File: config.mk
export PLATFORM = ihp-sg13g2
export DESIGN_NAME = fib_sweep_ctrl_flat
export DESIGN_NICKNAME = d
export VERILOG_FILES = /design/src/rtl/fib_pkg.sv /design/src/rtl/fib_sweep_ctrl_if.sv /design/src/rtl/fib_result_fifo.sv /design/src/rtl/fib_sweep_ctrl.sv /design/src/flat_wrapper.sv
export SDC_FILE = /design/constraint.sdc
export NUM_CORES = 1
export LEC_CHECK = 0
export BUFFER_PORTS_ARGS = -buffer_cell sg13g2_buf_2
export CAP_MARGIN = 0
export CORE_MARGIN = 22
export CORE_UTILIZATION = 35
export DETAILED_ROUTE_END_ITERATION = 7
export GPL_TIMING_DRIVEN = 1
export MAX_ROUTING_LAYER = Metal4
export PLACE_DENSITY = 0.57
export RECOVER_POWER = 50
export SYNTH_ARGS = -nofsm -noshare
export SYNTH_HDL_FRONTEND = slang
export SYNTH_SLANG_ARGS = --single-unit
File: constraint.sdc
create_clock -name Clk -period 2.01 [get_ports Clk]
set_clock_uncertainty 0.15 [all_clocks]
set_input_delay 0.201 -clock Clk [delete_from_list [all_inputs] [get_ports Clk]]
set_output_delay 0.201 -clock Clk [all_outputs]
set_load 0.01 [all_outputs]
File: src/rtl/fib_pkg.sv
// Shared defaults, FSM state encoding and FIFO entry layout for the Fibonacci sweep controller.
package fib_pkg;

   localparam int unsigned DEF_W       = 10;
   localparam int unsigned DEF_DEPTH   = 4;
   localparam int unsigned DEF_TIMEOUT = 1023;

   typedef enum logic [2:0] {
      S_IDLE,
      S_LOAD,
      S_RUN,
      S_NEXT,
      S_FINISH
   } state_t;

   typedef struct packed {
      logic [DEF_W-1:0] index;
      logic [DEF_W-1:0] result;
   } entry_t;

endpackage

File: src/rtl/fib_sweep_ctrl_if.sv
// Fibonacci-unit request handshake plus the result stream port of the sweep controller.
interface fib_sweep_ctrl_if
   import fib_pkg::*;
#(
   parameter int unsigned W = DEF_W
);

   logic         FibRst;
   logic         FibStart;
   logic [W-1:0] FibNumber;
   logic [W-1:0] FibResult;
   logic         FibDone;
   logic         OutValid;
   logic         OutReady;
   logic [W-1:0] OutIndex;
   logic [W-1:0] OutResult;

   modport master (
      output FibRst, FibStart, FibNumber, OutValid, OutIndex, OutResult,
      input  FibResult, FibDone, OutReady
   );

   modport slave (
      input  FibRst, FibStart, FibNumber, OutValid, OutIndex, OutResult,
      output FibResult, FibDone, OutReady
   );

endinterface

File: src/rtl/fib_result_fifo.sv
// Synchronous show-ahead FIFO; head reads as zero while empty.
module fib_result_fifo #(
   parameter int unsigned DW    = 20,
   parameter int unsigned DEPTH = 4
) (
   input  logic                     Clk,
   input  logic                     Rst,
   input  logic                     push,
   input  logic [DW-1:0]            push_data,
   input  logic                     pop,
   output logic [DW-1:0]            head,
   output logic                     full,
   output logic                     empty,
   output logic [$clog2(DEPTH):0]   count
);

   localparam int unsigned AW = $clog2(DEPTH);
   localparam logic [AW:0] FULL_CNT = DEPTH[AW:0];

   logic [DW-1:0] mem [DEPTH];
   logic [AW-1:0] wr_ptr;
   logic [AW-1:0] rd_ptr;
   logic          do_push;
   logic          do_pop;

   assign do_push = push && !full;
   assign do_pop  = pop && !empty;
   assign empty   = (count == '0);
   assign full    = (count == FULL_CNT);
   assign head    = empty ? '0 : mem[rd_ptr];

   always_ff @(posedge Clk) begin
      if (do_push) begin
         mem[wr_ptr] <= push_data;
      end
   end

   always_ff @(posedge Clk) begin
      if (Rst) begin
         wr_ptr <= '0;
         rd_ptr <= '0;
         count  <= '0;
      end else begin
         if (do_push) begin
            wr_ptr <= wr_ptr + 1'b1;
         end
         if (do_pop) begin
            rd_ptr <= rd_ptr + 1'b1;
         end
         case ({do_push, do_pop})
            2'b10:   count <= count + 1'b1;
            2'b01:   count <= count - 1'b1;
            default: count <= count;
         endcase
      end
   end

endmodule

File: src/rtl/fib_sweep_ctrl.sv
// Steps the Fibonacci unit over First..Last, one request at a time, and streams {index, result}.
module fib_sweep_ctrl
   import fib_pkg::*;
#(
   parameter int unsigned W       = DEF_W,
   parameter int unsigned DEPTH   = DEF_DEPTH,
   parameter int unsigned TIMEOUT = DEF_TIMEOUT
) (
   input  logic                 Clk,
   input  logic                 Rst,
   input  logic                 Go,
   input  logic [W-1:0]         First,
   input  logic [W-1:0]         Last,
   fib_sweep_ctrl_if.master     bus,
   output logic                 Busy,
   output logic                 SweepDone,
   output logic                 Error
);

   localparam int unsigned WDW = $clog2(TIMEOUT + 1);
   localparam int unsigned CW  = $clog2(DEPTH) + 1;
   localparam logic [WDW-1:0] WD_LAST  = WDW'(TIMEOUT - 1);
   localparam logic [CW-1:0]  FULL_CNT = DEPTH[CW-1:0];

   state_t         state;
   logic [W-1:0]   idx;
   logic [W-1:0]   last;
   logic [WDW-1:0] wd;

   logic           push;
   logic           pop;
   logic           full;
   logic           empty;
   logic [2*W-1:0] head;
   logic [CW-1:0]  count;

   assign push          = (state == S_RUN) && bus.FibDone;
   assign pop           = !empty && bus.OutReady;
   assign bus.FibNumber = idx;
   assign bus.OutValid  = !empty;
   assign bus.OutIndex  = head[2*W-1:W];
   assign bus.OutResult = head[W-1:0];

   fib_result_fifo #(
      .DW    (2 * W),
      .DEPTH (DEPTH)
   ) u_fifo (
      .Clk       (Clk),
      .Rst       (Rst),
      .push      (push),
      .push_data ({idx, bus.FibResult}),
      .pop       (pop),
      .head      (head),
      .full      (full),
      .empty     (empty),
      .count     (count)
   );

   always_ff @(posedge Clk) begin
      if (Rst) begin
         state        <= S_IDLE;
         idx          <= '0;
         last         <= '0;
         wd           <= '0;
         bus.FibRst   <= 1'b1;
         bus.FibStart <= 1'b0;
         Busy         <= 1'b0;
         SweepDone    <= 1'b0;
         Error        <= 1'b0;
      end else begin
         case (state)
            S_IDLE: begin
               if (Go) begin
                  if (First > Last) begin
                     Error <= 1'b1;
                  end else begin
                     idx   <= First;
                     last  <= Last;
                     wd    <= '0;
                     Error <= 1'b0;
                     Busy  <= 1'b1;
                     state <= S_LOAD;
                  end
               end
            end
            S_LOAD: begin
               bus.FibRst   <= 1'b0;
               bus.FibStart <= 1'b1;
               state        <= S_RUN;
            end
            S_RUN: begin
               // wd counts completed RUN cycles, so the abort lands on the TIMEOUT-th one
               if (bus.FibDone) begin
                  bus.FibRst   <= 1'b1;
                  bus.FibStart <= 1'b0;
                  state        <= S_NEXT;
               end else if (wd == WD_LAST) begin
                  bus.FibRst   <= 1'b1;
                  bus.FibStart <= 1'b0;
                  Error        <= 1'b1;
                  Busy         <= 1'b0;
                  state        <= S_IDLE;
               end else begin
                  wd <= wd + 1'b1;
               end
            end
            S_NEXT: begin
               if (idx == last) begin
                  SweepDone <= 1'b1;
                  Busy      <= 1'b0;
                  state     <= S_FINISH;
               end else if (!full) begin
                  idx   <= idx + 1'b1;
                  wd    <= '0;
                  state <= S_LOAD;
               end
            end
            S_FINISH: begin
               SweepDone <= 1'b0;
               state     <= S_IDLE;
            end
            default: begin
               state <= S_IDLE;
            end
         endcase
      end
   end

   a_no_push_when_full: assert property (@(posedge Clk) disable iff (Rst) !(push && full));
   a_count_bound:       assert property (@(posedge Clk) disable iff (Rst) count <= FULL_CNT);

endmodule

File: src/flat_wrapper.sv
// flat-port wrapper written by rule: the top's interface ports become plain ports
module fib_sweep_ctrl_flat import fib_pkg::*;
#(
   parameter int unsigned W       = DEF_W,
   parameter int unsigned DEPTH   = DEF_DEPTH,
   parameter int unsigned TIMEOUT = DEF_TIMEOUT
)
  (Clk, Rst, Go, First, Last, Busy, SweepDone, Error, bus_FibRst, bus_FibStart, bus_FibNumber, bus_OutValid, bus_OutIndex, bus_OutResult, bus_FibResult, bus_FibDone, bus_OutReady);
  fib_sweep_ctrl_if #(.W(W)) bus_i ();
  input  logic Clk;
  input  logic Rst;
  input  logic Go;
  input  logic [W-1:0] First;
  input  logic [W-1:0] Last;
  output logic Busy;
  output logic SweepDone;
  output logic Error;
  output wire logic [$bits(bus_i.FibRst)-1:0] bus_FibRst;
  output wire logic [$bits(bus_i.FibStart)-1:0] bus_FibStart;
  output wire logic [$bits(bus_i.FibNumber)-1:0] bus_FibNumber;
  output wire logic [$bits(bus_i.OutValid)-1:0] bus_OutValid;
  output wire logic [$bits(bus_i.OutIndex)-1:0] bus_OutIndex;
  output wire logic [$bits(bus_i.OutResult)-1:0] bus_OutResult;
  input wire logic [$bits(bus_i.FibResult)-1:0] bus_FibResult;
  input wire logic [$bits(bus_i.FibDone)-1:0] bus_FibDone;
  input wire logic [$bits(bus_i.OutReady)-1:0] bus_OutReady;
  assign bus_FibRst = bus_i.FibRst;
  assign bus_FibStart = bus_i.FibStart;
  assign bus_FibNumber = bus_i.FibNumber;
  assign bus_OutValid = bus_i.OutValid;
  assign bus_OutIndex = bus_i.OutIndex;
  assign bus_OutResult = bus_i.OutResult;
  assign bus_i.FibResult = bus_FibResult;
  assign bus_i.FibDone = bus_FibDone;
  assign bus_i.OutReady = bus_OutReady;
  fib_sweep_ctrl #(.W(W), .DEPTH(DEPTH), .TIMEOUT(TIMEOUT)) u_core (.Clk(Clk), .Rst(Rst), .Go(Go), .First(First), .Last(Last), .bus(bus_i), .Busy(Busy), .SweepDone(SweepDone), .Error(Error));
endmodule
File: ihp-sg13g2_excerpts/config.mk
# Some lines of ihp-sg13g2/config.mk
# The design's config.mk overrides what is set with ?=.
export DONT_USE_CELLS += \
sg13g2_lgcp_1 \
sg13g2_sighold \
sg13g2_slgcp_1 \
sg13g2_dfrbp_2
export MIN_ROUTING_LAYER    ?= Metal2
export MAX_ROUTING_LAYER    ?= Metal5
File: ihp-sg13g2_excerpts/tech.lef
# Some lines of ihp-sg13g2/lef/sg13g2_tech.lef
LAYER Metal2
  TYPE ROUTING ;
  DIRECTION VERTICAL ;
  PITCH 0.48 ;
  WIDTH 0.20 ;
END Metal2
LAYER Metal3
  TYPE ROUTING ;
  DIRECTION HORIZONTAL ;
  PITCH 0.42 ;
  WIDTH 0.20 ;
END Metal3
LAYER Metal4
  TYPE ROUTING ;
  DIRECTION VERTICAL ;
  PITCH 0.48 ;
  WIDTH 0.20 ;
END Metal4
LAYER Metal5
  TYPE ROUTING ;
  DIRECTION HORIZONTAL ;
  PITCH 0.42 ;
  WIDTH 0.20 ;
END Metal5
# Some lines of ihp-sg13g2/lef/sg13g2_stdcell.lef
SITE CoreSite
  CLASS CORE ;
  SIZE 0.48 BY 3.78 ;
END CoreSite
File: ihp-sg13g2_excerpts/setRC.tcl
# Some lines of ihp-sg13g2/setRC.tcl
# Resistance in kohm and capacitance in pF, per um of wire. Final timing uses extracted values instead.
set_layer_rc -layer Metal2 -resistance 2.53519E-03 -capacitance 1.69121E-04
set_layer_rc -layer Metal3 -resistance 1.54329E-03 -capacitance 1.82832E-04
set_layer_rc -layer Metal4 -resistance 6.31424E-04 -capacitance 1.66454E-04
set_layer_rc -layer Metal5 -resistance 6.84051E-04 -capacitance 8.57431E-05
set_wire_rc -signal -resistance 2.07259E-03 -capacitance 1.73072E-04
set_wire_rc -clock -resistance 2.48603E-03 -capacitance 1.44812E-04
File: ihp-sg13g2_excerpts/cells.lib
/* Parts of the Liberty data used for synthesis and timing (excerpt, values as in the source). It
   holds, for a selection of cell families, the type with the most instances after synthesis of the
   first run. Some cells of the worst setup path after layout of the first run are included. Some of
   that path's arcs have their delay table, with only the index points near the path's slews and
   loads. Where several tables fit an arc's edges, the slowest sets its delay; tables that set no
   delay on this path are left out. The other tables are samples, cut to their first index points.
   Everything else is left out. */
/* ihp-sg13g2/lib/sg13g2_stdcell_typ_1p20V_25C.lib */
library (sg13g2_stdcell_typ_1p20V_25C) {
  delay_model : table_lookup;
  capacitive_load_unit (1,pf);
  leakage_power_unit : "1pW";
  time_unit : "1ns";
  voltage_unit : "1V";
  input_threshold_pct_fall : 50;
  input_threshold_pct_rise : 50;
  nom_temperature : 25;
  nom_voltage : 1.2;
  output_threshold_pct_fall : 50;
  output_threshold_pct_rise : 50;
  slew_lower_threshold_pct_fall : 20;
  slew_lower_threshold_pct_rise : 20;
  slew_upper_threshold_pct_fall : 80;
  slew_upper_threshold_pct_rise : 80;
  operating_conditions (sg13g2_stdcell_typ_1p20V_25C) {
    process : 1;
    temperature : 25;
    voltage : 1.2;
  }
  lu_table_template (TIMING_DELAY_7x7ds1) {
    variable_1 : input_net_transition;
    variable_2 : total_output_net_capacitance;
  }
  power_lut_template (passive_POWER_7x1ds1) {
    variable_1 : input_transition_time;
  }
  cell (sg13g2_a21oi_1) {
    area : 9.072;
    pin (Y) {
      direction : "output";
      function : "!((A1*A2)+B1)";
      timing () {
        related_pin : "A2";
        timing_sense : negative_unate;
        timing_type : combinational;
        cell_rise (TIMING_DELAY_7x7ds1) {
          index_1 ("0.0186, 0.0966");
          index_2 ("0.001, 0.0234");
          values ( \
            "0.0549455, 0.186451", \
            "0.0831245, 0.219637" \
          );
        }
      }
    }
    pin (A1) {
      direction : "input";
      capacitance : 0.00301392;
    }
    pin (A2) {
      direction : "input";
      capacitance : 0.00304949;
    }
    pin (B1) {
      direction : "input";
      capacitance : 0.00287829;
    }
  }
  cell (sg13g2_a22oi_1) {
    area : 10.8486;
    pin (Y) {
      direction : "output";
      function : "!((A1*A2)+(B1*B2))";
      timing () {
        related_pin : "B2";
        timing_sense : negative_unate;
        timing_type : combinational;
        when : "(A1 * !A2)";
        cell_rise (TIMING_DELAY_7x7ds1) {
          index_1 ("0.0186, 0.0966");
          index_2 ("0.0234, 0.039, 0.0648");
          values ( \
            "0.181292, 0.271338, 0.41983", \
            "0.216653, 0.307048, 0.455959" \
          );
        }
      }
    }
    pin (A1) {
      direction : "input";
      capacitance : 0.00310361;
    }
    pin (A2) {
      direction : "input";
      capacitance : 0.00309569;
    }
    pin (B1) {
      direction : "input";
      capacitance : 0.00303787;
    }
    pin (B2) {
      direction : "input";
      capacitance : 0.00301539;
    }
  }
  cell (sg13g2_dfrbpq_1) {
    area : 48.9888;
    cell_leakage_power : 510.516;
    pin (Q) {
      direction : "output";
      function : "IQ";
    }
    pin (CLK) {
      direction : "input";
      capacitance : 0.00276968;
      internal_power () {
        rise_power (passive_POWER_7x1ds1) {
          index_1 ("0.0186, 0.0966");
          values ( \
            "0.0110468, 0.0106605" \
          );
        }
      }
    }
    pin (D) {
      direction : "input";
      capacitance : 0.00141962;
    }
    pin (RESET_B) {
      direction : "input";
      capacitance : 0.00508666;
    }
    ff (IQ,IQN) {
      clear : "RESET_B'";
      clocked_on : "CLK";
      next_state : "D";
    }
  }
  cell (sg13g2_dlygate4sd3_1) {
    area : 16.3296;
    pin (X) {
      direction : "output";
      function : "A";
      timing () {
        related_pin : "A";
        timing_sense : positive_unate;
        timing_type : combinational;
        cell_fall (TIMING_DELAY_7x7ds1) {
          index_1 ("0.0186, 0.0966, 0.174");
          index_2 ("0.001, 0.0234");
          values ( \
            "0.35893, 0.437052", \
            "0.402075, 0.480173", \
            "0.438218, 0.516379" \
          );
        }
      }
    }
    pin (A) {
      direction : "input";
      capacitance : 0.00150175;
    }
  }
  cell (sg13g2_mux2_1) {
    area : 18.144;
    cell_leakage_power : 246.339;
    pin (X) {
      direction : "output";
      function : "(!S*A0)+(S*A1)";
      timing () {
        related_pin : "S";
        timing_sense : negative_unate;
        timing_type : combinational;
        when : "(A0 * !A1)";
        cell_fall (TIMING_DELAY_7x7ds1) {
          index_1 ("0.174, 0.3294");
          index_2 ("0.001, 0.0234");
          values ( \
            "0.193266, 0.259153", \
            "0.223782, 0.289763" \
          );
        }
      }
    }
    pin (A0) {
      direction : "input";
      capacitance : 0.00278055;
    }
    pin (A1) {
      direction : "input";
      capacitance : 0.00288461;
    }
    pin (S) {
      direction : "input";
      capacitance : 0.00505031;
    }
  }
  cell (sg13g2_nand3_1) {
    area : 9.072;
    pin (Y) {
      direction : "output";
      function : "!(A*B*C)";
      timing () {
        related_pin : "A";
        timing_sense : negative_unate;
        timing_type : combinational;
        cell_fall (TIMING_DELAY_7x7ds1) {
          index_1 ("0.0966, 0.174");
          index_2 ("0.001, 0.0234, 0.039");
          values ( \
            "0.0694206, 0.217081, 0.310674", \
            "0.0856332, 0.252329, 0.347774" \
          );
        }
      }
    }
    pin (A) {
      direction : "input";
      capacitance : 0.00287977;
    }
    pin (B) {
      direction : "input";
      capacitance : 0.00300949;
    }
    pin (C) {
      direction : "input";
      capacitance : 0.00297917;
    }
  }
  cell (sg13g2_nor2b_1) {
    area : 9.072;
    cell_leakage_power : 130.258;
    pin (Y) {
      direction : "output";
      function : "!(A+!B_N)";
    }
    pin (A) {
      direction : "input";
      capacitance : 0.00292348;
    }
    pin (B_N) {
      direction : "input";
      capacitance : 0.00226593;
    }
  }
  cell (sg13g2_nor4_2) {
    area : 21.7728;
    pin (Y) {
      direction : "output";
      function : "!(A+B+C+D)";
      timing () {
        related_pin : "A";
        timing_sense : negative_unate;
        timing_type : combinational;
        cell_rise (TIMING_DELAY_7x7ds1) {
          index_1 ("0.0186, 0.0966");
          index_2 ("0.001, 0.0468, 0.078");
          values ( \
            "0.111204, 0.386114, 0.570494", \
            "0.13666, 0.41212, 0.597162" \
          );
        }
      }
    }
    pin (A) {
      direction : "input";
      capacitance : 0.00575888;
    }
    pin (B) {
      direction : "input";
      capacitance : 0.00571716;
    }
    pin (C) {
      direction : "input";
      capacitance : 0.00567206;
    }
    pin (D) {
      direction : "input";
      capacitance : 0.00553397;
    }
  }
  cell (sg13g2_xor2_1) {
    area : 14.5152;
    pin (X) {
      direction : "output";
      function : "(A^B)";
      timing () {
        related_pin : "A";
        timing_sense : positive_unate;
        timing_type : combinational;
        when : "!B";
        cell_fall (TIMING_DELAY_7x7ds1) {
          index_1 ("0.0186, 0.0966");
          index_2 ("0.001, 0.0234");
          values ( \
            "0.0876569, 0.14919", \
            "0.116582, 0.179129" \
          );
        }
      }
    }
    pin (A) {
      direction : "input";
      capacitance : 0.00574527;
    }
    pin (B) {
      direction : "input";
      capacitance : 0.00513561;
    }
  }
}
# Word-level counts from Yosys, hierarchy flattened
# Memory sizes are Yosys's and may differ from the RTL's. A register that Yosys moved wholly into a read port is not among the register bits.
# Cells that the tools add are included.
# word_totals
reg_bits	45
n_memories	1
output_inout_bits	36
ram_bits	80
# classes
addsub	6
n_reduce_logical	22
n_eq_ne	19
magnitude_cmp	1
bitwise_logic	1
muxes	42
# memory_table
name	words	word_bits	rd	rd_clocked_by_memory_dff	wr	line	text
u_core.u_fifo.mem	4	20	1	1	1	fib_result_fifo.sv:20	logic [DW-1:0] mem [DEPTH];
# op_table
cell	n
10-bit two-way mux	10
10-bit one-hot mux with 3 select lines	1
10-bit by 1-bit adder with 10-bit output (second input constant)	2
20-bit two-way mux	1
10-bit one-hot mux with 2 select lines	1
3-bit two-way mux	6
1-bit two-way mux	14
2-bit != test (second input constant)	7
3-bit one-hot mux with 4 select lines	1
10-bit equality test	1
10-bit equality test (second input constant)	1
10-bit greater-than comparator	1
2-bit nonzero test	5
1-bit one-hot mux with 2 select lines	4
4-bit AND reduction	2
7-bit AND reduction	1
3-bit by 2-bit equality test with 1-bit output (second input constant)	2
3-bit equality test (second input constant)	2
3-bit zero test	2
3-bit != test (second input constant)	2
3-bit one-hot mux with 2 select lines	1
6-bit AND reduction	1
5-bit AND reduction	1
2-bit by 1-bit adder with 2-bit output (second input constant)	2
14 further kinds	20

# Longest topological paths before layout
# Gate-level depths: netlist of the first run.
# logic_depth
depth_word	6
depth_mapped	11

# Hierarchy
# From an unflattened synthesis of the first run, not the netlist that was laid out.
# unflattened
hier_cells	579
hier_area_um2	12002.1
# modules_own_cells
module	cells_per_inst	seq_area_each_um2	area_per_inst_um2	n_inst
fib_result_fifo	270	4360.0	7466.3	1
fib_sweep_ctrl	309	1861.6	4535.8	1

# Worst setup path after synthesis of the first run
# OpenSTA, ideal clock, no wires.
# synth_timing
path_type	register to register
start	register u_core.idx[3], in the netlist u_core.bus.FibNumber[3]
end	register u_core.wd[8]
stages_incl_launch_ff	10
t_arrival_ns	1.249
t_required_ns	1.734
setup_time_ns	0.126
setup_slack_ns	0.485
path_cell_list	dfrbpq_1 -> buf_4 -> xnor2_1 -> nand4_1 -> nor4_2 -> nor2_2 -> a221oi_1 -> buf_4 -> or4_1 -> a21oi_1
# synth_via
elab_chain_cells	3
# synth_lines
item	line	text
from (decl)	fib_sweep_ctrl.sv:26	logic [W-1:0] idx;
from (signal assigned)	fib_sweep_ctrl.sv:77	idx <= First;
from (signal assigned)	fib_sweep_ctrl.sv:113	idx <= idx + 1'b1;
10-bit equality test	fib_sweep_ctrl.sv:108	if (idx == last) begin
2-bit != test (no source line)	--	
7-bit AND reduction (no source line)	--	
to (signal assigned)	fib_sweep_ctrl.sv:104	wd <= wd + 1'b1;
to (decl)	fib_sweep_ctrl.sv:28	logic [WDW-1:0] wd;
# No other way between the ends.
# A chain may end at the register's enable or synchronous reset.

# Final worst setup path of the first run
# layout_timing
start	input port Last[7]
end	register u_core.idx[3], in the netlist u_core.bus.FibNumber[3]
# layout_via
elab_chain_cells	3
# layout_lines
item	line	text
from (decl)	flat_wrapper.sv:14	input logic [W-1:0] Last;
10-bit greater-than comparator	fib_sweep_ctrl.sv:74	if (First > Last) begin
2-bit != test (no source line)	--	
5-bit AND reduction (no source line)	--	
# No other way between the ends.

# Use of the excerpt's cells after synthesis of the first run
# synth_cell_usage
lib_cell	n	total_area_um2
dfrbpq_1	127	6221.6
mux2_1	94	1705.5
nor2b_1	42	381.0
a21oi_1	39	353.8
a22oi_1	9	97.6
xor2_1	8	116.1
nand3_1	7	63.5
nor4_2	3	65.3
types not in the excerpt (28)	293	3380.2
total	622	12384.8

# Slew, load and delay along the final worst setup path of the first run
# With extracted wires. A load is pins plus wire; the timer also models wire resistance, so a delay can differ from the table's value at that load.
# layout_path_start
path_type	input to register
input_arrival_ns	0.2010
# layout_arcs
lib_cell	pins	edge_in_out	input_wire_delay_ns	input_slew_ns	fanout	load_pF	cell_delay_ns	t_out_ns
dlygate4sd3_1	A->X	fall->fall	0.0000	0.0001	1	0.0030	0.3558	0.5568
buf_2	A->X	fall->fall	0.0000	0.0370	4	0.0167	0.0907	0.6476
xor2_1	A->X	fall->fall	0.0001	0.0378	1	0.0066	0.1102	0.7579
nor4_2	A->Y	fall->rise	0.0001	0.0606	1	0.0048	0.1480	0.9059
nand3_1	A->Y	rise->fall	0.0000	0.1057	2	0.0097	0.1295	1.0354
a21o_1	B1->X	fall->fall	0.0001	0.1104	3	0.0139	0.1642	1.1996
a22oi_1	B2->Y	fall->rise	0.0002	0.0594	6	0.0277	0.2245	1.4243
buf_1	A->X	rise->rise	0.0004	0.2598	7	0.0533	0.2710	1.6957
mux2_1	S->X	rise->fall	0.0013	0.2223	1	0.0040	0.2117	1.9087
a21oi_1	A2->Y	fall->rise	0.0000	0.0381	1	0.0027	0.0723	1.9810
# layout_path_end
t_arrival_ns	1.9810
t_required_ns	2.0976
setup_slack_ns	0.1166

==> results.yml, run 1 <==
floorplan:
  ioPinCount: 71
  taps: 0
  die_w_um: 232
  start_util: 0.356
  core_area_um2: 34800
  die-area_um2: 53900
  num_rows: 49
  chipHeight_um: 232
cts:
  cts_tree: "done"
  cts_max_path_buffers: 3
  cts.reportedPaths.clkPinSlew_ns: 0.02
  numClockSinks: 127
  htree_levels: 5
  clk_latency_ns: 0.37
  post-cts-setup-buffers: 0
  cts_buffers: 49
  root_buffer: "buf_8"
grt:
  grt_pass1_wl_mm: 36.9
  overflow: 0
  grt_max_degree: 17
  grt_antenna_before_repair: 0
  grt_pass1_vias: 5569
  grt_use_total: 0.0822
pwr:
  fin_total_pwr_w: 0.00805
  power_density_nw_per_um2: 513
  peakVddDrop_uv: 6480
  power_leakage_nw: 1290
worst_setup_path:
  worstPathCellList: "dlygate4sd3_1 -> buf_2 -> xor2_1 -> nor4_2 -> nand3_1 -> a21o_1 -> a22oi_1 -> buf_1 -> mux2_1 -> a21oi_1"
  crit_family: "buffers and inverters"
  cp-start-kind: "input pin"
  crit_path_max_incr_delay_ns: 0.36
  worst-path-stages: 10
  crit_required_ns: 2.10
  r2r_cells: 8
  crit_fanout: 7
  worst-path-buf-inv: 3
  cp_slowest_cell: "dlygate4sd3_1"
  cp_data_arrival_time_ns: 1.98
  cp-end-kind: "flop"
  worstSetupPathType: "input pin to flop"
timing:
  setup_tns_ns: 0
  hold_viol_final: 0
  rsz0062_at_grt: "false"
  final-setup-viol-count: 0
  max_slew_margin: 0.819
  tightest_slew_ns: 0.455
  fin_crit_sh: 0.942
  period_minus_slack_ns: 1.89
  drv_fanout: 1
  worst_slack_ns: 0.117
  final-max-slew-violation-count: 0
  timing.fmax_mhz: 528
place:
  preCtsSetupSlack_ns: 0.126
  port_buffers: 70
  hpwl_mm: 17.7
  place_congestion: 0.655
cells_and_area:
  antenna_cells: 0
  nNetsFinal: 938
  areaGrowthSynthToFinish_pct: 26.6
  seq_area_um2: 6220
  layout_common_cells: "127 x dfrbpq_1, 127 x tiehi, 94 x mux2_1"
  multi_input_area_um2: 5460
  fillers: 2038
  post_route_cells_drive_above_1_share: 0.121
detailed_routing:
  routed-via-count: 4932
  drc: 0
  avgViaCountPerCell: 5.47
  routed_wirelength_mm: 23.2
  drt_iter0_drc: 210
  postRouteAntennaNets: 0
  first_pass_iters: 5
  post_drt_wl_per_cell_um: 25.7
job:
  max_cap_violations: 0
synthesis:
  yosys_most_used_dff: "dfrbpq_1"
  synth-warning-count: 1
  synth_area_um2: 12400
  synth_cell_types: 36
  ys_ff_latch: 127
  synth_area_per_cell_um2: 19.9
  yosysSeqAreaShare: 0.502
  syn_inst: 622
worst_hold_path:
  hp-class: "input pin to flop"
  holdPathStages: 4
outcome:
  status: "finished with violations"
  violations: "fanout limit"
## flip-flops by register name, indices dropped and copies added, names as in the netlist, named ones only
name / cells
u_core.Error: 1
u_core.bus.FibStart: 1
u_core.state: 3
u_core.SweepDone: 1
u_core.bus.FibNumber: 10
u_core.u_fifo.rd_ptr: 2
u_core.u_fifo.wr_ptr: 2
u_core.Busy: 1
u_core.u_fifo.mem: 80
u_core.bus.FibRst: 1
u_core.last: 10
u_core.u_fifo.count: 3
u_core.wd: 10
## synth_stat cells (all sizes together) (6+ instances only)
library cell  number  share of area
a21o               6         0.0062
a21oi             39          0.029
a22oi              9         0.0079
and2              11         0.0081
buf               54          0.047
dfrbpq           127           0.50
inv               20         0.0088
mux2              94           0.14
mux4              20          0.062
nand2             28          0.017
nand2b            21          0.015
nand3              7         0.0051
nand3b             6         0.0062
nand4              6         0.0053
nor2              34          0.021
nor2b             43          0.032
nor3              19          0.015
nor4              11          0.012
o21ai             26          0.019
xnor2             12          0.014
xor2               8         0.0094
## kinds of logic after synthesis
family,Yosys count,synth area share
xor gates and xnor gates,20,0.0234
and+or+nand+nor,201,0.151
AOI/OAI and AO/OA,85,0.0675
buffers and inverters,74,0.0554
muxes,114,0.199
other,1,0.000586
DFF,127,0.502
## area by class of cell
cell class | count | share of cell area
Sequential cell | 127 | 0.397
Multi-Input combinational cell | 420 | 0.348
Clock buffer | 49 | 0.0959
Timing Repair Buffer | 158 | 0.0930
Tie cell | 127 | 0.0588
Inverter | 20 | 0.00694
Clock inverter | 1 | 0.000347
## worst reg2reg max path, stage by stage (launching register included)
cell	delay, ns
dfrbpq_1	0.25
xnor2_1	0.12
nand4_1	0.17
nor4_1	0.28
nor2_2	0.08
a221oi_1	0.27
buf_2	0.20
nor3_1	0.08
o21ai_1	0.11
## routing by layer
| layer | wire, µm | global-route usage | vias up |
|---|---|---|---|
| Metal5 | 0 | - | - |
| Metal3 | 10600 | 0.0990 | 28 |
| Metal4 | 111 | 0 | 0 |
| Metal2 | 12500 | 0.143 | 2164 |
| Metal1 | - | - | 2740 |
## per-stage QoR
| step | std cells | util | cell area (µm²) | hold WS [ns] |
|---|---|---|---|---|
| final | 902 | 0.451 | 15700 | 0.0119 |
| after global routing | 902 | 0.451 | 15700 | 0.00138 |
| after CTS | 902 | 0.453 | 15700 | 0.00261 |
| after detailed placement | 828 | 0.398 | 13800 | 0.136 |
| after global placement | 828 | 0.398 | 13800 | 0.127 |
| after floorplan | 748 | - | 13300 | 0.112 |
## power by group
part / switching [W] / total [W] / internal (W)
registers: 0.0000922 / 0.00384 / 0.00375
clock network: 0.000934 / 0.00329 / 0.00236
logic: 0.000388 / 0.000920 / 0.000532
## what timing repair did
item | CTS | global route
hold endpoints to repair | 56 | 0
endpoints found under the setup margin | 12 | 0
hold buffers | 24 | 0
gates resized for setup | 1 | 0
## final timing paths
| path | startpoint | end | slack (ns) |
|---|---|---|---|
| worst min register to register | u_core.u_fifo.mem[3][12] | u_core.u_fifo.mem[3][12] | 0.15 |
| worst max register to register | u_core.bus.FibNumber[2] | u_core.wd[9] | 0.15 |
| worst max-delay path | Last[7] | u_core.bus.FibNumber[3] | 0.12 |
| worst min-delay path | bus_OutReady | u_core.u_fifo.count[2] | 0.01 |
No activity file was read; power rests on OpenSTA's default activity.
==> run 2, diff against run 1 <==
--- a/config.mk
+++ b/config.mk
@@ -5,7 +5,7 @@
 export SDC_FILE = /design/constraint.sdc
 export NUM_CORES = 1
 export LEC_CHECK = 0
-export BUFFER_PORTS_ARGS = -buffer_cell sg13g2_buf_2
+export BUFFER_PORTS_ARGS = -buffer_cell sg13g2_buf_1
 export CAP_MARGIN = 0
 export CORE_MARGIN = 22
 export CORE_UTILIZATION = 35
==> results.yml, run 2 (synthesis gave the netlist of run 1 again) <==
worst_setup_path:
  crit_path_max_incr_delay_ns: 0.36
  crit_required_ns: 2.09
  worstPathCellList: "dlygate4sd3_1 -> buf_1 -> xor2_1 -> nor4_2 -> nand3_1 -> a21o_1 -> a22oi_1 -> buf_1 -> mux2_1 -> a21oi_1"
  crit_family: "buffers and inverters"
  worst-path-buf-inv: 3
  crit_fanout: 7
  cp_data_arrival_time_ns: 1.93
  cpMostUsedCell: "buf_1"
  cp-start-kind: "input pin"
  cp-end-kind: "flop"
  worstSetupPathType: "input pin to flop"
  cp_slowest_cell: "dlygate4sd3_1"
outcome:
  status: "finished with violations"
  violations: "fanout limit"
timing:
  rsz0062_at_grt: "false"
  tightest_slew_ns: 0.427
  setup_tns_ns: 0
  timing.fmax_mhz: 540
  final-setup-viol-count: 0
  fin_crit_sh: 0.921
  worst_slack_ns: 0.159
  period_minus_slack_ns: 1.85
  drv_fanout: 1
  hold_viol_final: 0
  max_slew_margin: 0.830
  final-max-slew-violation-count: 0
detailed_routing:
  routed_wirelength_mm: 23.3
  avgViaCountPerCell: 5.63
  first_pass_iters: 4
  drc: 0
  post_drt_wl_per_cell_um: 25.8
  routed-via-count: 5079
  postRouteAntennaNets: 0
  drt_iter0_drc: 176
job:
  max_cap_violations: 0
cts:
  root_buffer: "buf_8"
  cts.reportedPaths.clkPinSlew_ns: 0.02
  numClockSinks: 127
  htree_levels: 5
  cts_buffers: 49
  post-cts-setup-buffers: 0
  clk_latency_ns: 0.36
  cts_max_path_buffers: 3
  cts_tree: "done"
place:
  hpwl_mm: 17.6
  place_congestion: 0.654
  preCtsSetupSlack_ns: 0.164
  port_buffers: 70
cells_and_area:
  post_route_cells_drive_above_1_share: 0.0676
  nNetsFinal: 938
  layout_common_cells: "132 x buf_1, 127 x dfrbpq_1, 127 x tiehi"
  antenna_cells: 0
  areaGrowthSynthToFinish_pct: 25.9
  final_common_cell: "buf_1"
  regMostFlops: "u_core.u_fifo.mem"
  largest_reg_flops: 80
  fillers: 2041
floorplan:
  die_w_um: 232
  num_rows: 49
  die-area_um2: 53900
  chipHeight_um: 232
  start_util: 0.356
  taps: 0
  core_area_um2: 34800
  ioPinCount: 71
grt:
  grt_use_metal2: 0.139
  grtUsagemetal3: 0.0998
  overflow: 0
  grt_max_degree: 17
  grt_pass1_wl_mm: 36.8
  grt_util_metal4: 0.000649
  grt_pass1_vias: 5526
  grt_busiest_layer: "Metal2"
  grt_antenna_before_repair: 0
  grt_use_total: 0.0815
pwr:
  fin_total_pwr_w: 0.00805
  power_leakage_nw: 1290
  peakVddDrop_uv: 5290
  power_density_nw_per_um2: 517
worst_hold_path:
  hp-class: "input pin to flop"
[run 2: changes by cell type in the layout (fill, tap and decap cells not counted)]
cell / change
buf_1: +50
buf_2: -50
buf_4: +2
dlygate4sd3_1: -2
[run 2: timing repair]
action | 4_1_cts | 5_1_grt
resized for setup | 0 | 1
hold buffers | 22 | 0
hold endpoints to repair | 54 | 0
setup endpoints to repair | 0 | 8
[run 2: layout make-up]
class	count	area, µm²	area share
tie cells	127	922	0.0591
inverters	20	109	0.00698
clock inverters	1	5.44	0.000349
repair buffers	158	1360	0.0875
flip-flops and latches	127	6220	0.399
clock buffers	49	1500	0.0965
multi-input cells	420	5460	0.350
[run 2: metal layers]
metal | part of all wire | vias up | wire, µm
Metal1 | - | 2740 | -
Metal2 | 0.52 | 2287 | 12200
Metal3 | 0.46 | 52 | 10800
Metal4 | 0.015 | 0 | 342
Metal5 | 0 | - | 0
[run 2: per-stage QoR]
| step | cell area (µm²) | cells | hold WS, ns | utilization |
|---|---|---|---|---|
| 6_report | 15600 | 902 | 0.0158 | 0.448 |
| 3_5_place_dp | 13700 | 830 | 0.130 | 0.395 |
| 4_1_cts | 15600 | 902 | 0.00318 | 0.449 |
| 2_1_floorplan | 13300 | 748 | 0.112 | - |
| 3_3_place_gp | 13700 | 830 | 0.130 | 0.395 |
| 5_1_grt | 15600 | 902 | 0.0397 | 0.448 |
[run 2: worst min-delay path: cells and delay by family]
kind | cells | cell delay, ns
AOI/OAI and AO/OA | 3 | 0.19
buffers and inverters | 1 | 0.08
[run 2: final timing paths]
check / from / endpoint / slack, ns / cells after the start
worst min-delay path: First[9] / u_core.bus.FibNumber[9] / 0.02 / 4
worst min register to register: u_core.u_fifo.mem[3][18] / u_core.u_fifo.mem[3][18] / 0.13 / 2
worst max register to register: u_core.state[2] / u_core.u_fifo.mem[2][0] / 0.19 / 6
worst max-delay path: Last[7] / u_core.bus.FibNumber[1] / 0.16 / 10
[run 2: power breakdown]
group | internal [W] | switching (W)
Combinational | 0.000522 | 0.000384
Sequential | 0.00375 | 0.0000980
Clock | 0.00236 | 0.000946
==> run 3, diff against run 2 <==
--- a/config.mk
+++ b/config.mk
@@ -5,14 +5,16 @@
 export SDC_FILE = /design/constraint.sdc
 export NUM_CORES = 1
 export LEC_CHECK = 0
+export ABC_AREA = 1
 export BUFFER_PORTS_ARGS = -buffer_cell sg13g2_buf_1
 export CAP_MARGIN = 0
 export CORE_MARGIN = 22
 export CORE_UTILIZATION = 35
+export CTS_CLUSTER_DIAMETER = 120
 export DETAILED_ROUTE_END_ITERATION = 7
 export GPL_TIMING_DRIVEN = 1
 export MAX_ROUTING_LAYER = Metal4
-export PLACE_DENSITY = 0.57
+export PLACE_DENSITY = 0.59
 export RECOVER_POWER = 50
 export SYNTH_ARGS = -nofsm -noshare
 export SYNTH_HDL_FRONTEND = slang
==> constraint.sdc (replaced) <==
create_clock -name Clk -period 1.7 [get_ports Clk]
set_clock_uncertainty 0.15 [all_clocks]
set_input_delay 0.17 -clock Clk [delete_from_list [all_inputs] [get_ports Clk]]
set_output_delay 0.17 -clock Clk [all_outputs]
set_load 0.01 [all_outputs]
==> results.yml, run 3 <==
outcome:
  status: "finished with violations"
  violations: "fanout limit"
detailed_routing:
  postRouteAntennaNets: 0
  drt_iter0_drc: 182
  avgViaCountPerCell: 5.16
  routed_wirelength_mm: 24.7
  post_drt_wl_per_cell_um: 20.7
  drc: 0
  metal4WireLength_um: 299
  drt-metal2-wl_mm: 13.3
  first_pass_iters: 4
  wl_metal3_mm: 11.0
  routed-via-count: 6151
grt:
  grt_max_degree: 17
  grt_pass1_vias: 6313
  grt_antenna_before_repair: 0
  overflow: 0
  grt_use_total: 0.0859
  grt_pass1_wl_mm: 39.3
cts:
  cts_max_path_buffers: 3
  htree_levels: 5
  cts.reportedPaths.clkPinSlew_ns: 0.02
  cts_tree: "done"
  cts_buffers: 49
  clk_latency_ns: 0.37
  numClockSinks: 127
  root_buffer: "buf_8"
worst_setup_path:
  worstSetupPathType: "input pin to flop"
  cp_data_arrival_time_ns: 1.70
  crit_required_ns: 1.80
  crit_fanout: 7
  cp-end-kind: "flop"
  cp-start-kind: "input pin"
cells_and_area:
  nNetsFinal: 1229
  fillers: 2142
  regMostFlops: "u_core.u_fifo.mem"
  fin_cells: 1193
  antenna_cells: 0
  layout_common_cells: "149 x buf_1, 142 x nand2_1, 127 x tiehi"
  areaGrowthSynthToFinish_pct: 32.4
  post_route_cells_drive_above_1_share: 0.103
  largest_reg_flops: 80
  final_common_cell: "buf_1"
pwr:
  peakVddDrop_uv: 22100
  power_density_nw_per_um2: 728
  power_leakage_nw: 1230
synthesis:
  synth_area_leaders: "dfrbpq_1 51%, nand2_1 8.6%, o21ai_1 7.1%, a21oi_1 6.7%, nor2_1 4.8%"
  ys_ff_latch: 127
  yosys_most_used_dff: "dfrbpq_1"
  synthTopCellsByCount: "145 x nand2_1, 127 x dfrbpq_1, 96 x o21ai_1"
  post-synth-top-area-cell: "dfrbpq_1"
  syn_inst: 858
  synth-warning-count: 1
  synth_cell_types: 29
  yosys.area.top_type_share: 0.506
  synth_area_per_cell_um2: 14.3
  yosysMostFrequentCell: "nand2_1"
  synth_area_um2: 12300
  yosysSeqAreaShare: 0.506
floorplan:
  chipHeight_um: 231
  taps: 0
  ioPinCount: 71
  start_util: 0.354
  num_rows: 49
  die-area_um2: 53500
  die_w_um: 231
  core_area_um2: 34700
timing:
  final-setup-viol-count: 0
  fin_crit_sh: 0.940
  tightest_slew_ns: 0.197
  holdWs_ns: 0.0259
  period_minus_slack_ns: 1.60
  timing.fmax_mhz: 626
  final-max-slew-violation-count: 0
  hold_viol_final: 0
  drv_fanout: 1
  max_slew_margin: 0.922
  rsz0062_at_grt: "true"
worst_hold_path:
  hp-class: "input pin to flop"
job:
  max_cap_violations: 0
place:
  place_congestion: 0.653
  port_buffers: 70
  dpl.cell_count: 1095
  hpwl_mm: 18.4
-- run 3: cell types whose count changed after synthesis, moves of 27 or more --
cell      previous run  this run
mux2_1              94         0
nor2_1              31        81
a21oi_1             39        91
nor2b_1             42        13
nand3_1              7        34
inv_1               20        86
nand2b_1            21        48
nand2_1             27       145
o21ai_1             26        96
-- run 3: final timing paths --
path              depth (start not counted)                        to  slack, ns                      from
hold / removal                            6   u_core.bus.FibNumber[6]       0.03                  First[6]
setup / recovery                         19              u_core.wd[9]       0.10                   Last[5]
setup reg to reg                          9              u_core.wd[9]       0.11   u_core.bus.FibNumber[4]
hold reg to reg                           2  u_core.u_fifo.mem[1][16]       0.13  u_core.u_fifo.mem[1][16]
-- run 3: through the flow --
stage          total power (W)  setup TNS (ns)  utilization  area, µm²  setup slack [ns]
6_report                0.0118               0        0.469      16300             0.102
5_1_grt                 0.0125         -0.0659        0.469      16300           -0.0220
4_1_cts                 0.0119               0        0.463      16100            0.0184
3_5_place_dp           0.00785               0        0.406      14100            0.0607
3_3_place_gp           0.00781               0        0.406      14100            0.0890
2_1_floorplan          0.00688               0            -      13200             0.265
-- run 3: metal layers --
metal | global-route usage | up-vias | share of wire
Metal1 | - | 3417 | -
Metal2 | 0.150 | 2657 | 0.54
Metal3 | 0.103 | 77 | 0.45
Metal4 | 0 | 0 | 0.012
Metal5 | - | - | 0
-- run 3: cell type report --
| class | count | area (µm²) | area share |
|---|---|---|---|
| clock buffers | 49 | 1500 | 0.0924 |
| clock inverters | 1 | 5.44 | 0.000335 |
| multi-input cells | 589 | 5170 | 0.317 |
| tie cells | 127 | 922 | 0.0566 |
| repair buffers | 207 | 1910 | 0.118 |
| inverters | 93 | 535 | 0.0329 |
| flip-flops and latches | 127 | 6230 | 0.383 |
-- run 3: cells by family after synthesis --
group                     count (synthesis)  synth area share
xor gates and xnor gates                 13            0.0154
buffers and inverters                   141            0.0771
and+or+nand+nor                         383             0.257
AOI/OAI and AO/OA                       193             0.144
DFF                                     127             0.506
other                                     1          0.000591
-- run 3: repair_timing --
item                                   4_1_cts  5_1_grt
setup buffers                                0       20
endpoints found under the hold margin       61        0
setup endpoints to repair                   20       55
pin swaps                                    0        9
hold buffers                                28        0
resized for setup                            7       22
-- run 3: critical path, stage by stage --
cell	delay, ns
dlygate4sd3_1	0.36
buf_1	0.09
nand2_1	0.05
nand2_1	0.06
nor2b_1	0.06
nand2_1	0.07
nor2b_1	0.07
nand2_1	0.05
nand2_1	0.04
nand2_1	0.06
nand2_2	0.04
nand2_1	0.05
nand2_1	0.05
nand2_2	0.11
buf_1	0.10
buf_2	0.11
nand4_1	0.05
nand2_1	0.06
nor2_1	0.05
-- run 3: power breakdown --
| part | switching [W] | internal, W |
|---|---|---|
| logic | 0.00162 | 0.00112 |
| registers | 0.000264 | 0.00491 |
| clock network | 0.00113 | 0.00279 |
